**config.mk**
```make
export PLATFORM = ihp-sg13g2
export DESIGN_NAME = pipe_stage_regs
export DESIGN_NICKNAME = d
export VERILOG_FILES = /design/src/rtl/pipe_stage_regs.sv
export SDC_FILE = /design/constraint.sdc
export NUM_CORES = 1
export LEC_CHECK = 0
export BUFFER_PORTS_ARGS = -buffer_cell sg13g2_buf_2
export CAP_MARGIN = 20
export CORE_AREA = 20 20 395 286
export CTS_BUF_LIST = sg13g2_buf_16
export DETAILED_ROUTE_END_ITERATION = 10
export DIE_AREA = 0 0 415 306
export GPL_TIMING_DRIVEN = 0
export PLACE_DENSITY = 0.57
export SLEW_MARGIN = 20
export SYNTH_ARGS = -nofsm -noshare
export SYNTH_HDL_FRONTEND = slang
export SYNTH_SLANG_ARGS = --single-unit
```
**constraint.sdc**
```tcl
create_clock -name clk -period 1.4 [get_ports clk]
set_input_delay 0.28 -clock clk [delete_from_list [all_inputs] [get_ports clk]]
set_output_delay 0.28 -clock clk [all_outputs]
set_load 0.01 [all_outputs]
```
**src/rtl/pipe_stage_regs.sv**
```systemverilog
// Fetch PC register plus IF/ID and ID/EX pipeline registers for a 5-stage RISC-V core.
// Applies hazard-unit stall/flush requests per stage and keeps saturating stall/flush event counters.
module pipe_stage_regs #(
   parameter int                XLEN     = 32,
   parameter int                CTRL_W   = 16,
   parameter logic [XLEN-1:0]   RESET_PC = '0,
   parameter int                CNT_W    = 16
) (
   input  logic              clk,
   input  logic              rst_n,
   input  logic              stall_f,
   input  logic              stall_d,
   input  logic              flush_d,
   input  logic              flush_e,
   input  logic              cnt_clr,
   input  logic [XLEN-1:0]   pc_next_f,
   input  logic [31:0]       instr_f,
   input  logic [CTRL_W-1:0] ctrl_d,
   input  logic [4:0]        rs1_d,
   input  logic [4:0]        rs2_d,
   input  logic [4:0]        rd_d,
   input  logic [XLEN-1:0]   rd1_d,
   input  logic [XLEN-1:0]   rd2_d,
   input  logic [XLEN-1:0]   imm_d,
   output logic [XLEN-1:0]   pc_f,
   output logic [31:0]       instr_d,
   output logic [XLEN-1:0]   pc_d,
   output logic [XLEN-1:0]   pc_plus4_d,
   output logic              valid_d,
   output logic [CTRL_W-1:0] ctrl_e,
   output logic [4:0]        rs1_e,
   output logic [4:0]        rs2_e,
   output logic [4:0]        rd_e,
   output logic [XLEN-1:0]   rd1_e,
   output logic [XLEN-1:0]   rd2_e,
   output logic [XLEN-1:0]   imm_e,
   output logic [XLEN-1:0]   pc_e,
   output logic [XLEN-1:0]   pc_plus4_e,
   output logic              valid_e,
   output logic [CNT_W-1:0]  stall_cnt,
   output logic [CNT_W-1:0]  flush_cnt
);

   localparam logic [31:0] NOP_INSTR = 32'h0000_0013;

   logic stall_inc;
   logic stall_sat;
   logic flush_sat;

   assign stall_inc = stall_d && !flush_d;
   assign stall_sat = &stall_cnt;
   assign flush_sat = &flush_cnt;

   // A redirect must win over a fetch stall, otherwise a taken branch would be lost.
   always_ff @(posedge clk or negedge rst_n) begin
      if (!rst_n) begin
         pc_f <= RESET_PC;
      end else if (flush_d || !stall_f) begin
         pc_f <= pc_next_f;
      end
   end

   always_ff @(posedge clk or negedge rst_n) begin
      if (!rst_n) begin
         instr_d    <= '0;
         pc_d       <= '0;
         pc_plus4_d <= '0;
         valid_d    <= 1'b0;
      end else if (flush_d) begin
         instr_d    <= NOP_INSTR;
         pc_d       <= '0;
         pc_plus4_d <= '0;
         valid_d    <= 1'b0;
      end else if (!stall_d) begin
         instr_d    <= instr_f;
         pc_d       <= pc_f;
         pc_plus4_d <= pc_f + XLEN'(4);
         valid_d    <= 1'b1;
      end
   end

   // ID/EX never holds: a bubble here keeps a stalled D instruction from issuing twice.
   always_ff @(posedge clk or negedge rst_n) begin
      if (!rst_n) begin
         ctrl_e     <= '0;
         rs1_e      <= '0;
         rs2_e      <= '0;
         rd_e       <= '0;
         rd1_e      <= '0;
         rd2_e      <= '0;
         imm_e      <= '0;
         pc_e       <= '0;
         pc_plus4_e <= '0;
         valid_e    <= 1'b0;
      end else if (flush_e) begin
         ctrl_e     <= '0;
         rs1_e      <= '0;
         rs2_e      <= '0;
         rd_e       <= '0;
         rd1_e      <= '0;
         rd2_e      <= '0;
         imm_e      <= '0;
         pc_e       <= '0;
         pc_plus4_e <= '0;
         valid_e    <= 1'b0;
      end else begin
         ctrl_e     <= ctrl_d;
         rs1_e      <= rs1_d;
         rs2_e      <= rs2_d;
         rd_e       <= rd_d;
         rd1_e      <= rd1_d;
         rd2_e      <= rd2_d;
         imm_e      <= imm_d;
         pc_e       <= pc_d;
         pc_plus4_e <= pc_plus4_d;
         valid_e    <= valid_d;
      end
   end

   always_ff @(posedge clk or negedge rst_n) begin
      if (!rst_n) begin
         stall_cnt <= '0;
         flush_cnt <= '0;
      end else if (cnt_clr) begin
         stall_cnt <= '0;
         flush_cnt <= '0;
      end else begin
         if (stall_inc && !stall_sat) begin
            stall_cnt <= stall_cnt + CNT_W'(1);
         end
         if (flush_d && !flush_sat) begin
            flush_cnt <= flush_cnt + CNT_W'(1);
         end
      end
   end

endmodule

```
## After elaboration in Yosys (flattened, before gate mapping)

Index checks and enable logic that the tools add are counted.

- $add $sub $neg: 3
- Equality and inequality tests: 1
- Multiplexer cells: 22
- Reductions and logical operators: 12

Operator list:

| operator | count |
|---|---|
| $mux W32 | 11 |
| $mux W16 | 5 |
| $add A16 B1 Y16 const B | 2 |
| $add A32 B3 Y32 const B | 1 |
| $reduce_and A16 Y1 | 2 |
| $mux W5 | 3 |
| $logic_not A1 Y1 | 4 |
| $reduce_bool A2 Y1 | 2 |
| $logic_and A1 B1 Y1 | 3 |
| $mux W1 | 3 |
| $ne A2 B1 Y1 const B | 1 |
| $logic_or A1 B1 Y1 | 1 |

- Register bits after elaboration: 353
- Input port bits: 198
- Output and inout bits: 353
- Word-level logic and storage cells: 55

## Depth between registers and ports, before layout

Gate-level depths: netlist of the first run.

- Word-level depth: 5
- Mapped depth: 8
- Depth with buffers taken out: 5

## Least setup slack after synthesis of the first run

OpenSTA, ideal clock, no wires.

- Path type: input -> register
- From: input stall_d
- To: register stall_cnt[13]
- Data arrival time: 1.119 ns
- Required time: 1.276 ns
- Setup slack: 0.156 ns
- Cell stages on the path: 8
- Path buffers: 3
- Cells stage by stage: buf_2 -> nand3b_1 -> buf_1 -> or3_1 -> buf_2 -> nor4_1 -> and3_1 -> nor3_1

- Longest elaborated chain between the ends: 3

RTL lines:

| element | RTL line | source |
|---|---|---|
| from (decl) | 12 | `input logic stall_d,` |
| $logic_and A1 B1 Y1 | 50 | `assign stall_inc = stall_d && !flush_d;` |
| $logic_and A1 B1 Y1 | 128 | `if (stall_inc && !stall_sat) begin` |
| $reduce_bool A2 Y1 (no line) | -- |  |
| to (signal assigned) | 129 | `stall_cnt <= stall_cnt + CNT_W'(1);` |
| to (decl) | 40 | `output logic [CNT_W-1:0] stall_cnt,` |

Every way passes these cells.
A chain may end at the register's enable or synchronous reset.

## Final worst setup path of the first run

- From: register pc_f[2]
- To: register pc_plus4_d[30]

- Longest elaborated chain between the ends: 3

RTL lines:

| element | RTL line | source |
|---|---|---|
| from (decl) | 25 | `output logic [XLEN-1:0] pc_f,` |
| from (signal assigned) | 59 | `pc_f <= pc_next_f;` |
| $add A32 B3 Y32 | 77 | `pc_plus4_d <= pc_f + XLEN'(4);` |
| $mux W32 | 74 | `end else if (!stall_d) begin` |
| $mux W32 | 69 | `end else if (flush_d) begin` |
| to (signal assigned) | 77 |  |
| to (decl) | 28 | `output logic [XLEN-1:0] pc_plus4_d,` |

Every way passes these cells. The select of a mux whose other input is x is not followed.

==> impl.org, run 1 <==
** Setup path
- Startpoint of the lowest-slack register-to-register path :: pc_f[2]
- At the worst endpoint, the required time is 1.57 ns.
- FF-to-FF setup slack :: 0.05 ns
- Critical path peak fanout :: 8
- Type of the worst setup path :: reg -> reg
- Terminus of the critical flop-to-flop path :: pc_plus4_d[30]
- Critical Path Start Type :: flip-flop
- Data arrival time of the critical path :: 1.52 ns
- For the worst flop-to-flop path, the logic depth is 9.
- The worst setup path is captured at a flip-flop.

** Routing
- For this block, the initial DRC count from the detailed router was 497.
- Total wirelength of the detailed-routed design :: 77.9 mm
- The pre-antenna-repair detailed-routing pass consisted of 4 iterations.
- Mean routed wirelength per cell :: 41.1 µm
- The detailed router placed 10700 vias in this run.
- Using the TritonRoute via totals, the vias-per-cell ratio works out to 5.65.
- In the routed design, unresolved DRC markers number 0.
- In this run the remaining antenna-violating nets after routing total 0.

** Clocking
- Sink Count :: 349
- Clock root buffer :: buf_16
- The H-tree generated during clock tree synthesis spans 3 levels.
- The number of clock buffers added by TritonCTS is 53.
- TritonCTS built the clock tree.
- Buffers inserted to repair hold after CTS numbered 0.
- Clock tree buffer depth :: 3
- Clock latency of the later-clocked register in the worst-skew pair :: 0.28 ns
- CTS clk-pin slew, worst paths :: 0.03 ns

** Logic synthesis
- Summed over all instances, the cell type with the most area after synthesis is dfrbpq_1.
- For this run, the number of Yosys warnings is 1.
- Dividing the synthesized area by the synthesized cell count gives 21.4 µm².
- Post-synthesis net count :: 1341
- Unique masters post-synth :: 31
- Sequential elements use 69.9% of the synthesized area.
- Gate count after technology mapping :: 1143
- Cell Area, Synth :: 24500 µm²
- Share of Yosys cell area claimed by the top area cell type :: 69.9%
- Register bit count reported by yosys :: 349
- By area the synthesized netlist is led by dfrbpq_1 70%, nor2b_1 7.2%, nand2_1 4.7%.

** Global route
- The number of global-route vias before repair came to 11300.
- Entering global routing, the biggest net connects 9 pins.
- Initial antenna violation count :: 0
- First-pass GRT wire length :: 106 mm
- Overflow left after global routing :: 0
- Overall global routing resource usage :: 7.72%

** Die
- During tapcell insertion the tool placed 0 well taps.
- Count of standard-cell rows :: 69
- Initial core utilization :: 25.1%
- In this run the count of I/O pins placed on the die edge is 551.
- Core area :: 97700 µm²
- The die covers 127000 µm².
- The floorplan step set the die height to 306 µm.
- Width of the chip :: 415 µm

** Final layout
- Cells fill 34.1% of the core in the end.
- Multi-input combinational cell area :: 6650 µm²
- Most common cell after layout, fill and taps aside :: buf_2
- In the layout the commonest cells are 577 x buf_2, 337 x dfrbpq_1, 194 x nor2b_1, 183 x buf_1, 159 x nand2_1.
- The sequential cells in the finished layout cover a total of 17100 µm².
- Filler instances :: 6231
- Proportion of layout cells with a drive suffix above 1 :: 35.4%
- Final nets :: 2088
- Compared with the post-synthesis result, the final layout area differs by 36.0%.
- The repair_antennas step left the layout with diodes totalling 0.
- Excluding fillers, the count of instances in the completed layout stands at 1893.

** Pwr
- IR analysis of the VDD net gives a maximum drop of 0.0114 V.
- Final Total Pwr :: 24.9 mW
- Static leakage power :: 4250 nW
- Dividing total power by cell area gives a power density of 749 nW/µm².

** Timing
- Final min period :: 1.35 ns
- Least-Margin Pin Slew :: 0.362 ns
- The number of max-fanout violations in the final report was 0.
- Setup violations remaining at the end of the flow were counted as 0.
- The tightest hold path in the finished design has a slack of 0.147 ns.
- Setup repair after global routing could not meet its margin everywhere.
- The final max-slew violation count was 0.
- After layout, the worst path uses 96.5% of the clock period.
- Achievable Freq :: 0.740 GHz
- Clock tree skew after final layout :: 0.00393 ns
- Final Hold Violating Endpoints :: 0
- Headroom to the max-slew limit :: 85.6%

** Flow run
- Max-cap violations in this run came to 0.

** Placement
- Once placement completed, the tool counted placed cells totaling 1816.
- Number of port buffers :: 547
- The HPWL after detailed placement is 64.4 mm.
- Final weighted congestion in routability-driven placement :: 0.519

** Outcome
- The flow ran to the end, and the final reports show no timing, DRC or antenna violations.

** Min path
- Worst hold path type :: in -> reg
- Counting instances, the worst hold path has a depth of 2.
- The startpoint identified for the worst hold timing path is rd1_d[2].
- The path with the worst hold slack has its endpoint at rd1_e[2].
[metal layers]
layer   GRT usage [%]  routed length, µm  vias up
Metal5              0                  0        -
Metal4         0.0894                900        0
Metal3           11.0              29900      116
Metal2           20.8              47100     5072
Metal1              -                  -     5498
[cells in the mapped netlist]
| library cell | count |
|---|---|
| nor2b_1 | 194 |
| buf_1 | 69 |
| and4_1 | 5 |
| nand3b_1 | 1 |
| xor2_1 | 31 |
| buf_4 | 1 |
| and2_1 | 15 |
| nand2_1 | 160 |
| mux2_1 | 30 |
| or4_1 | 1 |
| inv_1 | 15 |
| buf_8 | 4 |
| nand2b_1 | 1 |
| or2_1 | 3 |
| nor2_2 | 2 |
| nand3_1 | 23 |
| nor4_2 | 1 |
| nor4_1 | 7 |
| o21ai_1 | 26 |
| or3_1 | 1 |
| and3_1 | 3 |
| a21o_1 | 5 |
| dfrbpq_1 | 349 |
| nor2_1 | 42 |
| buf_2 | 8 |
| a21oi_1 | 98 |
| nor3_2 | 3 |
| xnor2_1 | 11 |
| nand4_1 | 19 |
| a22oi_1 | 1 |
| nor3_1 | 14 |
[power by group]
part,switching [mW],internal (mW)
Combinational,0.916,0.771
Sequential,0.219,14.0
Clock,3.06,5.92
Total,4.20,20.7
[worst max-delay path: stages, from the launching register on]
cell      delay (ns)
dfrbpq_2        0.19
buf_8           0.08
nand4_1         0.09
buf_2           0.11
nor4_2          0.17
buf_2           0.14
buf_8           0.08
nand4_1         0.12
xnor2_1         0.13
a21o_1          0.12
[layout make-up]
type	count	share of cell area, %
flip-flops and latches	349	51.4
multi-input cells	697	20.0
clock inverters	1	0.0327
clock buffers	57	7.77
inverters	15	0.245
repair buffers	693	18.5
plain buffers	81	2.01
[worst max-delay path by stage]
stage	startpoint	end	slack, ns	depth (start not counted)
after floorplan	stall_d	stall_cnt[13]	0.16	8
after global placement	rst_n	pc_e[11]	-3.57	1
after detailed placement	flush_d	pc_f[22]	-1.07	11
after CTS	pc_f[5]	pc_plus4_d[30]	-0.002	8
after global routing	pc_f[5]	pc_plus4_d[27]	-0.03	8
final	pc_f[2]	pc_plus4_d[30]	0.05	9
[repair_timing]
item                       in CTS  in global routing
setup endpoints to repair     133                110
hold endpoints to repair        0                  0
gates resized for setup        33                 27
setup buffers                   4                 16
pin swaps                       4                  9
[state kept, by name (all words and copies together), names as in the netlist, 30 cells and up]
signal      cells
pc_plus4_e     32
pc_e           30
rd2_e          32
rd1_e          32
imm_e          32
instr_d        32
pc_plus4_d     30
pc_d           32
pc_f           32
[kinds of logic after synthesis]
kind of cell	share of synthesized area, %
multiplexers	2.22
XOR/XNOR	2.49
flip-flops	69.9
AO/OA/AOI/OAI	4.90
buffers and inverters	3.12
AND/OR/NAND/NOR	17.4
[per-stage QoR]
stage | setup TNS (ns) | cell area [µm²] | setup WS (ns)
5_1_grt | -0.0395 | 33300 | -0.0257
6_report | 0 | 33300 | 0.0487
3_5_place_dp | -124.07 | 30400 | -1.07
3_3_place_gp | -1167.04 | 29400 | -3.57
2_1_floorplan | 0 | 24500 | 0.156
4_1_cts | -0.00201 | 33100 | -0.00201
Note: power is estimated with default switching activity, not from simulation.
==> inputs of run 2 (changes only) <==
--- a/config.mk
+++ b/config.mk
@@ -7,12 +7,14 @@
 export LEC_CHECK = 0
 export BUFFER_PORTS_ARGS = -buffer_cell sg13g2_buf_2
 export CAP_MARGIN = 20
+export CELL_PAD_IN_SITES_DETAIL_PLACEMENT = 0
+export CELL_PAD_IN_SITES_GLOBAL_PLACEMENT = 1
 export CORE_AREA = 20 20 395 286
 export CTS_BUF_LIST = sg13g2_buf_16
 export DETAILED_ROUTE_END_ITERATION = 10
 export DIE_AREA = 0 0 415 306
 export GPL_TIMING_DRIVEN = 0
-export PLACE_DENSITY = 0.57
+export PLACE_DENSITY = 0.66
 export SLEW_MARGIN = 20
 export SYNTH_ARGS = -nofsm -noshare
 export SYNTH_HDL_FRONTEND = slang
==> constraint.sdc (replaced) <==
create_clock -name clk -period 1.32 [get_ports clk]
set_input_delay 0.264 -clock clk [delete_from_list [all_inputs] [get_ports clk]]
set_output_delay 0.264 -clock clk [all_outputs]
set_load 0.01 [all_outputs]
==> impl.org, run 2 (synthesis results as in run 1) <==
** Clocking
- Number of hold buffers added after cts :: 0 (unchanged)
- CTS Buf Count :: 53 (unchanged)
- The clock latency of the later-clocked register in the worst-skew pair came to 0.29 ns (about the same).
- CTS clk-pin slew, worst paths :: 0.03 ns (about the same)
- TritonCTS built the clock tree.
- The maximum buffer depth of the clock tree is 3 (unchanged).
- The total number of clock tree sinks came to 349 (unchanged).
- Clock root buffer :: buf_16
- The maximum level of the CTS H-tree was 3 (unchanged).

** Routing
- Total wirelength of the detailed-routed design :: 76.5 mm (-1.8%)
- Vias per std cell :: 5.61 (-0.57%)
- The first-pass iteration count of the detailed router is 4 (unchanged).
- The per-cell routed wire length is 40.4 µm (-1.7%).
- Number of DRC markers in iteration 0 :: 410 (-18%)
- The total via count after detailed routing was 10600 (-0.62%).
- The remaining design rule violation count came to 0 (unchanged).
- The remaining antenna violation count was 0 (unchanged).

** Setup path
- The worst register-to-register path ends at pc_plus4_d[31].
- Cell with the largest stage delay on the worst path :: and3_1
- Walking the worst path, the cells encountered are buf_2 > and4_1 > buf_1 > and3_1 > nand3_1 > mux2_1 > a21o_1.
- Critical Path Start Type :: flip-flop
- The maximum fanout along the worst path came to 6 (-2).
- Critical path required time :: 1.49 ns (-0.08 ns)
- Data arrival time of the critical path :: 1.50 ns (-0.02 ns)
- The path depth of the worst reg2reg path is 7 (-2).
- Grouping stages by cell kind, the critical path spends the most delay in simple AND/OR/NAND/NOR gates.
- STA classifies the critical path endpoint as a flip-flop.
- Slowest stage delay, CP :: 0.18 ns (about the same)
- The number of buffer and inverter stages on the critical path came to 2 (-2).
- Startpoint of the lowest-slack register-to-register path :: pc_f[20]
- Type of the worst setup path :: reg -> reg
- FF-to-FF setup slack :: -0.004 ns (-0.05 ns)

** Timing
- Final min period :: 1.32 ns (-0.0276 ns)
- The worst clock skew was 0.0103 ns (+0.00634 ns).
- Headroom to the max-slew limit :: 82.8% (-2.7 points)
- Setup slack after layout :: -0.00370 ns (-0.0524 ns)
- Least-Margin Pin Slew :: 0.430 ns (+0.0681 ns)
- The maximum clock rate is 0.755 GHz (+2.1%).
- Max-slew violation total from the final report :: 0 (unchanged)
- Final hold slack :: 0.129 ns (-0.0179 ns)
- Pins over their fanout limit :: 0 (unchanged)
- Unrepaired setup endpoints after global routing :: yes
- Setup-failing EPs final :: 1 (+1)
- Final Hold Violating Endpoints :: 0 (unchanged)
- Period utilization :: 100% (+3.8 points)

** Flow run
- The number of maximum-capacitance violations came to 0 (unchanged).

** Die
- The top-level port count is 551 (unchanged).
- Initial core utilization :: 25.1% (unchanged)
- The total number of tap cells came to 0 (unchanged).
- The die boundary width was 415 µm (unchanged).
- The vertical extent of the die came to 306 µm (unchanged).
- The row count is 69 (unchanged).
- The placeable core region was 97700 µm² (unchanged).
- The area of the die came to 127000 µm² (unchanged).

** Global route
- The global-route total usage across every layer came to 7.62% (-0.098 points).
- The number of global-route vias before repair was 11200 (-0.53%).
- Overflow left after global routing :: 0 (unchanged)
- First-pass GRT wire length :: 105 mm (-1.2%)
- Initial antenna violation count :: 1 (+1)
- The largest net degree at the start of global routing was 9 (unchanged).

** Placement
- Cell area after placement :: 30400 µm² (unchanged)
- Number of port buffers :: 547 (unchanged)
- Setup slack at placement :: -1.15 ns (-0.0757 ns)
- Post-DP HPWL :: 62.9 mm (-2.4%)
- Final weighted congestion in routability-driven placement :: 0.538 (+3.7%)

** Final layout
- Post-route cell area :: 33400 µm² (+0.21%)
- Compared with the post-synthesis result, the final layout area differs by 36.3%.
- In the layout the commonest cells are 573 x buf_2, 335 x dfrbpq_1, 194 x nor2b_1, 184 x buf_1, 158 x nand2_1.
- The final net count was 2087 (-0.048%).
- Proportion of layout cells with a drive suffix above 1 :: 35.9% (+0.49 points)
- Most common cell after layout, fill and taps aside :: buf_2
- Number of diodes added for antenna fixing :: 0 (unchanged)
- Filler instances :: 6258 (+0.43%)

** Min path
- In this run the most critical hold path is launched from rd2_d[25].
- Worst Hold Path EP :: rd2_e[25]
- Number of cells on the worst hold path :: 2 (unchanged)
- Worst hold path type :: in -> reg

** Pwr
- The static leakage was 4240 nW (-0.22%).
- Largest voltage drop on the vdd net :: 0.0387 V (+240%)
- Final Total Pwr :: 26.4 mW (+6.1%)
- Power per unit of standard cell area :: 793 nW/µm² (+5.8%)

** Outcome
- The final reports fail on negative setup slack.
- The run finished, with violations left.
-- run 2: cell types whose count changed in the layout (fill, tap and decap cells not counted), sizes merged --
| cell | change |
|---|---|
| buf | -1 |
-- run 2: layer usage --
| metal | wire length, µm | share of wire (%) | vias to the layer above | track usage [%] |
|---|---|---|---|---|
| Metal4 | 910 | 1.2 | 0 | 0.0761 |
| Metal5 | 0 | 0 | - | 0 |
| Metal3 | 30000 | 39 | 118 | 11.2 |
| Metal2 | 45600 | 60 | 4985 | 20.2 |
| Metal1 | - | - | 5517 | - |
-- run 2: timing repair --
item,CTS,global route
endpoints found under the hold margin,0,0
setup buffers,6,16
pin swaps,10,22
endpoints found under the setup margin,202,90
gates resized for setup,46,29
-- run 2: area by class of cell --
type	instances	area, µm²	area share [%]
Inverter	15	81.6	0.245
Clock inverter	1	10.9	0.0326
Buffer	78	633	1.90
Multi-Input combinational cell	697	6700	20.1
Clock buffer	57	2590	7.75
Sequential cell	349	17100	51.3
Timing Repair Buffer	695	6220	18.6
-- run 2: how the worst max path moves through the flow --
stage,start,end,slack (ns),cells past startpoint
2_1_floorplan,stall_d,stall_cnt[13],0.09,8
3_3_place_gp,rst_n,pc_e[13],-3.61,1
3_5_place_dp,flush_d,pc_f[15],-1.15,11
4_1_cts,flush_cnt[7],flush_cnt[1],0.004,7
5_1_grt,pc_f[5],pc_plus4_d[21],-0.09,9
6_report,pc_f[20],pc_plus4_d[31],-0.004,7
-- run 2: worst register-to-register path: stages (launching register included) --
cell	delay, ns
dfrbpq_1	0.17
buf_2	0.12
and4_1	0.16
buf_1	0.14
and3_1	0.18
nand3_1	0.17
mux2_1	0.17
a21o_1	0.11
-- run 2: through the flow --
step | setup TNS (ns) | utilization [%] | instances
3_5_place_dp | -150.18 | 31.1 | 1816
5_1_grt | -0.733 | 34.2 | 1892
2_1_floorplan | 0 | - | 1143
6_report | -0.00370 | 34.2 | 1892
4_1_cts | 0 | 34.0 | 1879
3_3_place_gp | -1204.02 | 30.1 | 1690
-- run 2: power by group --
part	internal, mW	switching [mW]	total (mW)
Sequential	14.9	0.230	15.1
Clock	6.28	3.29	9.57
Combinational	0.815	0.940	1.76
==> inputs of run 3 (changes only) <==
--- a/config.mk
+++ b/config.mk
@@ -10,7 +10,7 @@
 export CELL_PAD_IN_SITES_DETAIL_PLACEMENT = 0
 export CELL_PAD_IN_SITES_GLOBAL_PLACEMENT = 1
 export CORE_AREA = 20 20 395 286
-export CTS_BUF_LIST = sg13g2_buf_16
+export CTS_BUF_LIST = sg13g2_buf_4 sg13g2_buf_8 sg13g2_buf_16
 export DETAILED_ROUTE_END_ITERATION = 10
 export DIE_AREA = 0 0 415 306
 export GPL_TIMING_DRIVEN = 0
==> impl.org, run 3 (synthesis results as in run 1) <==
** Final layout
- The fill cell total of the finished layout came to 6257 (-0.016%).
- The synthesis-to-layout area growth came to 36.3% (about the same).
- The fraction of layout cells with a size suffix above 1 is 35.9% (unchanged).
- Final std cells w/o fill :: 1892 (unchanged)
- Commonest cells after routing, fill and taps aside :: 573 x buf_2, 335 x dfrbpq_1, 194 x nor2b_1, 184 x buf_1, 158 x nand2_1
- Most common cell after layout, fill and taps aside :: buf_2
- The end-of-flow core utilization is 34.2% (about the same).
- The number of diodes came to 0 (unchanged).
- Final nets :: 2087 (unchanged)

** Setup path
- Type of the worst setup path :: reg -> reg
- STA classifies the critical path startpoint as a flip-flop.
- The data arrival time of the critical path came to 1.49 ns (about the same).
- Crit path capture type :: flip-flop
- Critical path required time :: 1.48 ns (about the same)
- Critical path peak fanout :: 8 (+2)

** Placement
- Post-DP HPWL :: 62.9 mm (unchanged)
- Final weighted congestion in routability-driven placement :: 0.538 (unchanged)
- The count of port buffers added during placement is 547 (unchanged).
- The placed cell count was 1816 (unchanged).
- Setup slack at placement :: -1.15 ns (unchanged)

** Global route
- The number of antenna violations at the first check in global routing was 1 (unchanged).
- First-pass GRT wire length :: 105 mm (about the same)
- The number of global-route vias before repair came to 11200 (+0.018%).
- The global-route total usage across every layer came to 7.62% (about the same).
- The largest net degree at the start of global routing came to 9 (unchanged).
- The global route total overflow is 0 (unchanged).

** Timing
- The final max-slew violation count was 0 (unchanged).
- Headroom to the max-slew limit :: 82.8% (unchanged)
- The maximum clock rate is 0.751 GHz (-0.54%).
- Least-Margin Pin Slew :: 0.430 ns (unchanged)
- Final hold slack :: 0.130 ns (+0.000315 ns)
- The number of max-fanout violations in the final report was 0 (unchanged).
- Final Hold Violating Endpoints :: 0 (unchanged)
- The worst clock skew came to 0.0100 ns (-0.000242 ns).
- Setup-failing EPs final :: 2 (+1)
- Unrepaired setup endpoints after global routing :: yes
- The ratio of final minimum period to clock period was 101% (+0.54 points).
- The post-layout worst setup margin was -0.0109 ns (-0.00716 ns).
- Final min period :: 1.33 ns (+0.00716 ns)

** Die
- Tap cells :: 0 (unchanged)
- The die boundary width came to 415 µm (unchanged).
- The top-level port count is 551 (unchanged).
- Count of standard-cell rows :: 69 (unchanged)
- Initial core utilization :: 25.1% (unchanged)
- Core area :: 97700 µm² (unchanged)
- Chip Height :: 306 µm (unchanged)
- Die area :: 127000 µm² (unchanged)

** Routing
- The per-cell routed wire length is 40.4 µm (about the same).
- The total via count after detailed routing came to 10600 (-0.13%).
- Number of remaining DRC errors :: 0 (unchanged)
- The total detailed-routing wirelength is 76.5 mm (about the same).
- Vias per std cell :: 5.61 (-0.13%)
- The first-pass iteration count of the detailed router came to 4 (unchanged).
- Number of DRC markers in iteration 0 :: 402 (-2.0%)
- Final antenna-violating net count :: 0 (unchanged)

** Pwr
- Power per unit of standard cell area :: 794 nW/µm² (+0.11%)
- Final Total Pwr :: 26.5 mW (+0.15%)
- Static leakage power :: 4240 nW (about the same)
- The peak supply drop came to 0.0130 V (-66%).

** Clocking
- Sink Count :: 349 (unchanged)
- Number of hold buffers added after cts :: 0 (unchanged)
- CTS clk-pin slew, worst paths :: 0.03 ns (about the same)
- The CTS buffer count came to 53 (unchanged).
- Clock tree buffer depth :: 3 (unchanged)
- Clock tree from TritonCTS :: done
- CTS H-tree lvls :: 3 (unchanged)
- Clock latency of the later-clocked register in the worst-skew pair :: 0.29 ns (about the same)
- Clock root buffer :: buf_16

** Flow run
- Maximum capacitance violations :: 0 (unchanged)

** Outcome
- Violated checks :: negative setup slack
- Run status :: finished, violations left

** Min path
- Worst hold path type :: in -> reg
[run 3: cell type report]
| class | instances | area [µm²] | area share (%) |
|---|---|---|---|
| flip-flops and latches | 349 | 17100 | 51.3 |
| multi-input cells | 697 | 6700 | 20.1 |
| repair buffers | 695 | 6220 | 18.6 |
| inverters | 15 | 81.6 | 0.245 |
| clock buffers | 58 | 2610 | 7.82 |
| plain buffers | 78 | 633 | 1.90 |
[run 3: power by group]
group	switching, mW	internal [mW]	total, mW
clock	3.28	6.33	9.62
sequential	0.229	14.9	15.1
combinational	0.939	0.815	1.75
total	4.45	22.0	26.5
[run 3: final timing paths]
check	startpoint	to	slack [ns]	depth (start not counted)
hold / removal	rd2_d[25]	rd2_e[25]	0.13	2
max in group asynchronous	rst_n	pc_e[28]	0.06	6
setup / recovery	pc_f[5]	pc_plus4_d[22]	-0.01	9
setup reg to reg	pc_f[5]	pc_plus4_d[22]	-0.01	9
min in group asynchronous	rst_n	pc_plus4_d[10]	0.41	2
hold reg to reg	pc_plus4_d[10]	pc_plus4_e[10]	0.29	1
[run 3: per-layer routing]
metal / share of wire, % / global-route usage, % / routed length [µm] / vias up
Metal3: 39 / 11.2 / 29900 / 137
Metal4: 1.6 / 0.0761 / 1260 / 2
Metal5: 0.061 / 0 / 47 / -
Metal2: 59 / 20.2 / 45200 / 4951
Metal1: - / - / - / 5516
[run 3: per-stage QoR]
step	TNS, ns	cell area [µm²]
after floorplan	0	24500
after global placement	-1204.02	29400
after detailed placement	-150.18	30400
after CTS	0	33200
after global routing	-0.733	33400
final	-0.0206	33400
[run 3: repair_timing]
action,in CTS,in global routing
pin swaps,10,22
endpoints found under the setup margin,202,90
gates resized for setup,46,29
setup buffers,6,16
[run 3: worst max-delay path, stage by stage, from the launching register on]
cell and delay [ns]:
dfrbpq_2 0.21, nand4_1 0.13, buf_4 0.12, nor4_2 0.16
buf_2 0.13, buf_8 0.08, buf_1 0.07, nand3_1 0.09
xor2_1 0.12, a21oi_1 0.09
